`config.mk`:
```
export PLATFORM = asap7
export DESIGN_NAME = prbs31_lfsr
export DESIGN_NICKNAME = d
export VERILOG_FILES = /design/src/rtl/prbs_pkg.sv /design/src/rtl/prbs31_lfsr.sv
export SDC_FILE = /design/constraint.sdc
export NUM_CORES = 1
export LEC_CHECK = 0
export ABC_AREA = 1
export BUFFER_PORTS_ARGS = -buffer_cell BUFx2_ASAP7_75t_R
export CORE_MARGIN = 1
export CORE_UTILIZATION = 50
export CORNER = WC
export CTS_CLUSTER_DIAMETER = 40
export DETAILED_ROUTE_END_ITERATION = 12
export PLACE_DENSITY = 0.75
export SETUP_SLACK_MARGIN = 10.0
export SKIP_LAST_GASP = 1
export SYNTH_ARGS = -nofsm -noshare
export SYNTH_HDL_FRONTEND = slang
export SYNTH_SLANG_ARGS = --single-unit
```
`constraint.sdc`:
```
# times in ps, capacitances in fF
create_clock -name clk -period 490 [get_ports clk]
set_input_delay 49 -clock clk [delete_from_list [all_inputs] [get_ports clk]]
set_output_delay 49 -clock clk [all_outputs]
set_load 0.5 [all_outputs]
```
`src/rtl/prbs_pkg.sv`:
```
`default_nettype none
// ============================================================================
// Module   : prbs_pkg
// Purpose  : Shared PRBS31 definitions for the pattern generator and checker.
//            Holds the polynomial constants (x^31 + x^28 + 1), the checker
//            state encoding and the next-bit function used on both ends.
// Revision : 1.0 - initial release
// ============================================================================
package prbs_pkg;

    localparam int c_PRBS_LEN    = 31;
    localparam int c_PRBS_TAP_HI = 30;
    localparam int c_PRBS_TAP_LO = 27;

    // Encoding 3 is unused; the checker treats it as SEED on the next clock.
    typedef enum logic [1:0] {
        ST_SEED   = 2'd0,
        ST_VERIFY = 2'd1,
        ST_LOCKED = 2'd2
    } chk_state_t;

    // Next bit of the sequence given the current register contents.
    function automatic logic prbs31_next_bit(input logic [c_PRBS_LEN-1:0] sr);
        return sr[c_PRBS_TAP_HI] ^ sr[c_PRBS_TAP_LO];
    endfunction

endpackage : prbs_pkg
`default_nettype wire

```
`src/rtl/prbs31_lfsr.sv`:
```
`default_nettype none
// ============================================================================
// Module   : prbs31_lfsr
// Purpose  : 31-bit PRBS31 shift register with prediction output.
//            On each enabled clock the register shifts in either the external
//            bit or its own predicted bit, so the same block serves as a
//            free-running generator or as a self-synchronising receiver.
// Ports    : clk        - clock (rising edge)
//            rst        - asynchronous active-high reset, clears the register
//            i_en       - shift enable
//            i_sel_pred - 1: shift in o_pred, 0: shift in i_din
//            i_din      - external bit to load
//            o_pred     - predicted next bit
//            o_sr       - current register contents
// Revision : 1.0 - initial release
// ============================================================================
module prbs31_lfsr
    import prbs_pkg::*;
(
    input  logic                  clk,
    input  logic                  rst,
    input  logic                  i_en,
    input  logic                  i_sel_pred,
    input  logic                  i_din,
    output logic                  o_pred,
    output logic [c_PRBS_LEN-1:0] o_sr
);

    logic [c_PRBS_LEN-1:0] r_sr;
    logic                  w_pred;
    logic                  w_load;

    assign w_pred = prbs31_next_bit(r_sr);
    assign w_load = i_sel_pred ? w_pred : i_din;

    always_ff @(posedge clk or posedge rst) begin
        if (rst) begin
            r_sr <= '0;
        end else if (i_en) begin
            r_sr <= {r_sr[c_PRBS_LEN-2:0], w_load};
        end
    end

    assign o_pred = w_pred;
    assign o_sr   = r_sr;

endmodule : prbs31_lfsr
`default_nettype wire

```
==> results of run 1 <==
==> report_power, final <==
part	internal, uW	switching, uW	leakage (uW)
registers	56.5	7.71	0.0639
logic	21.8	18.1	0.176
clock network	20.3	18.6	0.0123
total	98.7	44.4	0.252
==> layout by cell type (no fill, tap or decap) <==
cell,count
OR2x4,1
OAI21x1,2
INVx1,30
DFFASRHQNx1,31
NOR2x1,30
BUFx2,41
AO21x2,29
AOI21x1,1
AO21x1,1
BUFx3,1
BUFx8,2
TIEHIx1,31
NAND2x1,2
AND2x2,1
INVx2,3
==> cell usage after synthesis, drive strengths merged <==
cell type,instances
INV,33
DFFASRHQN,31
AO21,30
NOR2,30
BUF,7
NAND2,2
OAI21,2
AND2,1
AOI21,1
OR2,1
TIEHI,1
==> area by class of cell <==
class,count,area share [%]
tie cells,31,5.263
inverters,33,5.772
clock buffers,8,3.056
well taps,46,5.207
repair buffers,36,10.24
flip-flops and latches,31,45.61
multi-input cells,67,24.84
==> kinds of logic after synthesis <==
logic type             count (synthesis)
DFF                                   31
AOI/OAI and AO/OA                     33
buffers and inverters                 40
and+or+nand+nor                       34
other                                  1
==> path summary, 6_finish.rpt <==
path                       startpoint        to
max                          o_sr[27]    o_pred
min                             i_din   o_sr[0]
max reg2reg                  o_sr[27]   o_sr[0]
min reg2reg                   o_sr[6]   o_sr[7]
max in group asynchronous         rst  o_sr[13]
min in group asynchronous         rst  o_sr[30]
==> metal layers <==
metal  share of wire (%)  wire length, um  track usage, %  vias up
M3                    46              152           11.28       64
M5                   4.0               13           2.000        0
M2                    40              130           12.89      737
M1                     -                -               -      509
M4                   9.7               32           4.110       21
M7                     0                0               0        -
M6                     0                0               0        0
==> per-stage QoR <==
step	worst slack (ps)	std cells	hold WS, ps	instance area, um2
3_5_place_dp	190.1	244	90.33	24.98
5_1_grt	117.2	252	0.3343	25.76
2_1_floorplan	261.8	169	58.13	22.41
4_1_cts	130.0	252	3.463	25.76
3_3_place_gp	193.4	244	88.25	24.98
6_report	132.3	252	4.508	25.76
==> worst max-delay path: cells and delay by family, from the launching register on <==
family	cells	cell delay (ps)
flip-flops	1	121
buffers and inverters	2	57
AND/OR/NAND/NOR	2	57
==> results.md, run 1 <==
* XOR/XNOR share of the synthesized area at 0%
* Layout cell share with drive strength beyond 1 at 37.86%
* Row count at 23
* Max_slew headroom at 17.40%
* Tmin final at 357.7 ps
* Mapped cell area at 21.10 um2
* Vias in the first global route at 1276
* Adder-Cell Fraction of Synth Area at 0%
* Yosys Warn Count at 1
* Pwr/cell area at 5564 nW/um2
* Register Area at 11.75 um2
* Cell taking the most area after synthesis: DFFASRHQNx1
* Worst Reg-to-Reg Cells at 4
* Status: finished, final reports clean
* Mapped Cells at 139
* Drt first pass iters at 2
* Clk sinks at 31
* H-tree depth at 2
* Critical path launch point type: register
* Highest-delay cell along the critical path: DFFASRHQNx1
* F_max at 2.796 GHz
* Top post-synthesis cells by area: DFFASRHQNx1 (56%), AO21x2 (14%), NOR2x1 (12%)
* Wire per inst at 1.306 um
* Diodes inserted at 0
* Hold-fix buffers at CTS at 0
* Largest net degree at the start of global routing at 63
* Root Driver: BUFx2
* Slew @ Worst Pin at 264.3 ps
* Tcrit/Tclk final at 73.00%
* Crit Path Max Fanout at 3
* Number of max-cap violations at 0
* Total length of routed wires at 329 um
* Number of flip-flops in the largest register at 31
* Largest family of logic cells by synthesized area: compound AO/OA/AOI/OAI gates
* Simple-gate area share of the yosys netlist at 14.24%
* RSZ-0062 raised after global routing: no
* Global placement routability congestion at 0.5415
* Post-CTS Setup Inserts at 0
* Final Hold Viols at 0
* Max VDD drop at 1.980 mV
* I/O pin total at 37
* Worst reg2reg setup slack at 250 ps
* Max Clock Skew at 6.229 ps
* P_leak at 0.2518 uW
* Setup TNS Final at 0 ps
* Resize count post-CTS at 0
* Vias per cell at 5.282
* Final Total Pwr at 143.3 uW
* Initial Util at 52.87%
* Mean Syn Cell Area at 0.1518 um2
* First-pass GRT wire length at 546 um
* Die H at 8.495 um
* Post-synth top area share at 55.70%
* Clk pin slew, worst setup/hold paths at 43 ps
* Core area at 39.91 um2
* Die W at 8.495 um
* Kind of critical path: reg2out
* Area growth, synth to finish at 22.12%
* # DRC at 0
* Worst Hold Path Cells at 3
* Compound-Gate Fraction of Synth Area at 16.10%
* Arrival @ worst endpoint at 309 ps
* Sequential area share after synthesis at 55.70%
* Num CTS Buffers at 5
* Post-synthesis cell type count at 15
* CTS tree: done
* Critical-path cell list: INVx2 > NAND2x1 > AND2x2 > BUFx2
* Port Buffers at 36
* Hold crit path type: in2reg
* Vias at 1331
* Fin. max-slew vios at 0
* Delay of the slowest critical-path stage at 121 ps
* DR iter-0 viols at 26
* Detailed Place HPWL at 238.7 um
* Nets@finish at 210
* Final Util at 64.56%
* Bufs on Longest Clock Path at 2
* Data required time of the critical path at 441 ps
* CP endpoint kind: primary output
* Worst-skew pair later-pin latency at 73 ps
* Full die area at 72.17 um2
* Setup violations, final at 0
* Flip-flop and latch count after synthesis at 31
* Area of the multi-input gates at 6.401 um2
* Grt ovf at 0
* Total GRT Usage at 6.101%
* Fillers at 225
* Routed Antenna Nets at 0
Note: power is estimated with default switching activity, not from simulation.
==> run 2: changes to the inputs <==
clock period = 350 ps   (was 490 ps; I/O delays follow)
==> results.md, run 2 (synthesized netlist as in run 1, its figures left out) <==
* Hold crit path type: in2async (was in2reg)
* Grt ovf at 0 (unchanged)
* Total GRT Usage at 6.641% (was 6.101%)
* Bufs on Longest Clock Path at 2 (unchanged)
* Logic pwr share at 29.1% (was 27.9%)
* H-tree depth at 2 (unchanged)
* F_max at 3.014 GHz
* Nets@finish at 219 (was 210)
* First-pass GRT wire length at 579 um (was 546 um)
* Sequential share of power at 43.6% (was 44.9%)
* Max Clock Skew at 7.050 ps (was 6.229 ps)
* Critical path launch point type: register (unchanged)
* DP Area at 25.24 um2 (was 24.98 um2)
* Arrival @ worst endpoint at 297 ps (was 309 ps)
* Slew @ Worst Pin at 201.6 ps (was 264.3 ps)
* I/O pin total at 37 (unchanged)
* P_leak at 0.2672 uW (was 0.2518 uW)
* Area growth, synth to finish at 26.26% (was 22.12%)
* Status: finished, final reports clean (unchanged)
* Crit Path Max Fanout at 3 (unchanged)
* Design area at 26.64 um2 (was 25.76 um2)
* Row count at 23 (unchanged)
* Die W at 8.495 um (unchanged)
* Largest net degree at the start of global routing at 32 (was 63)
* # DRC at 0 (unchanged)
* Worst-skew pair later-pin latency at 75 ps (was 73 ps)
* Drt first pass iters at 2 (unchanged)
* M2 wire length at 126 um (was 130 um)
* R2R Path Start: o_sr[30] (was o_sr[27])
* Vias in the first global route at 1287 (was 1276)
* DR WL M3 at 178 um (was 152 um)
* Data required time of the critical path at 315 ps (was 441 ps)
* RR Endpoint: o_sr[0] (unchanged)
* Wire per inst at 1.360 um (was 1.306 um)
* DR iter-0 viols at 1 (was 26)
* Vias per cell at 5.195 (was 5.282)
* Clk sinks at 31 (unchanged)
* RSZ-0062 raised after global routing: yes (was no)
* Total length of routed wires at 355 um (was 329 um)
* CP endpoint kind: primary output (unchanged)
* Routed Antenna Nets at 0 (unchanged)
* Tcrit/Tclk final at 94.79%
* Most frequent cells in the layout: BUFx2 (46), DFFASRHQNx1 (31), TIEHIx1 (31) (was BUFx2 (41), DFFASRHQNx1 (31), TIEHIx1 (31))
* Core area at 39.91 um2 (unchanged)
* Diodes inserted at 0 (unchanged)
* Clk pin slew, worst setup/hold paths at 45 ps (was 43 ps)
* Detailed Place HPWL at 266.2 um (was 238.7 um)
* Root Driver: BUFx2 (unchanged)
* Vias at 1356 (was 1331)
* Pwr/cell area at 7752 nW/um2 (was 5564 nW/um2)
* Full die area at 72.17 um2 (unchanged)
* Fin. max-slew vios at 0 (unchanged)
* Setup TNS Final at 0 ps (unchanged)
* Number of flip-flops in the largest register at 31 (unchanged)
* Die H at 8.495 um (unchanged)
* Most common cell after layout, fill and taps aside: BUFx2 (unchanged)
* Layout cell share with drive strength beyond 1 at 40.93% (was 37.86%)
* Num CTS Buffers at 5 (unchanged)
* Clk network pwr share at 27.4% (was 27.2%)
* Sw Share at 31.45% (was 31.00%)
* Worst Reg-to-Reg Cells at 6 (was 4)
* P_sw at 64.95 uW (was 44.44 uW)
* M4 wire length at 36 um (was 32 um)
* Tmin final at 331.7 ps
* Global placement routability congestion at 0.5375 (was 0.5415)
* Initial Util at 52.87% (unchanged)
* Max_slew headroom at 37.01% (was 17.40%)
* Port Buffers at 36 (unchanged)
* Max VDD drop at 2.526 mV (was 1.980 mV)
* Setup violations, final at 0 (unchanged)
* Int Pwr at 141.3 uW (was 98.66 uW)
* Final Hold Viols at 0 (unchanged)
* CTS tree: done (unchanged)
* Kind of critical path: reg2out (unchanged)
* Number of max-cap violations at 0 (unchanged)
* Worst reg2reg setup slack at 78 ps (was 250 ps)
-- run 2: cell types whose count changed in the layout (fill, tap and decap cells not counted), sizes merged --
cell,previous run,this run
INV,33,34
BUF,44,52
-- run 2: timing repair --
item	CTS	global route
hold buffers	3	0
gates resized for setup	0	2
setup buffers	2	2
hold endpoints to repair	1	0
gates cloned	0	0
setup endpoints to repair	1	1
pin swaps	0	1
-- run 2: through the flow --
| stage | util (%) | power (uW) | hold slack [ps] | std cells | worst slack, ps |
|---|---|---|---|---|---|
| after floorplan | - | 130.2 | 44.13 | 169 | 131.2 |
| after global placement | 63.24 | 147.7 | 73.30 | 246 | 102.3 |
| after detailed placement | 63.24 | 149.5 | 74.87 | 246 | 96.72 |
| after CTS | 66.20 | 207.5 | 2.238 | 259 | 11.49 |
| after global routing | 66.75 | 215.3 | 3.659 | 261 | 4.434 |
| final | 66.75 | 206.5 | 3.601 | 261 | 18.25 |
-- run 2: critical path: stages (launching register included) --
cell and delay (ps):
DFFASRHQNx1 119, INVx2 30, NAND2x2 16, AND2x2 31, BUFx3 26
-- run 2: power by group through the flow --
stage	registers (uW)	clock network, uW	logic [uW]
2_1_floorplan	90.5	0	39.7
3_3_place_gp	91.4	0	56.3
3_5_place_dp	92.0	0	57.4
4_1_cts	90.0	57.9	59.6
5_1_grt	90.9	60.6	63.9
6_report	90.0	56.5	60.1
-- run 2: final cells by class --
type,instances,area (um2)
fillers,214,13.27
flip-flops and latches,31,11.75
multi-input cells,67,6.459
repair buffers,45,3.426
inverters,33,1.487
tie cells,31,1.356
well taps,46,1.341
clock buffers,7,0.7436
clock inverters,1,0.07290
-- run 2: how the worst max path moves through the flow --
stage                     slack [ps]     start  endpoint
after floorplan                  131  o_sr[30]   o_sr[0]
after global placement           102      i_en  o_sr[13]
after detailed placement          97      i_en  o_sr[13]
after CTS                         11  o_sr[30]    o_pred
after global routing               4  o_sr[30]    o_pred
final                             18  o_sr[30]    o_pred
-- run 2: routing by layer --
metal  vias to the layer above  track usage, %  part of all wire, %
M1                         527               -                    -
M2                         739           13.59                   35
M3                          67           12.85                   50
M4                          23           3.335                   10
M5                           0           3.125                  3.7
M6                           0               0                    0
M7                           -               0                    0
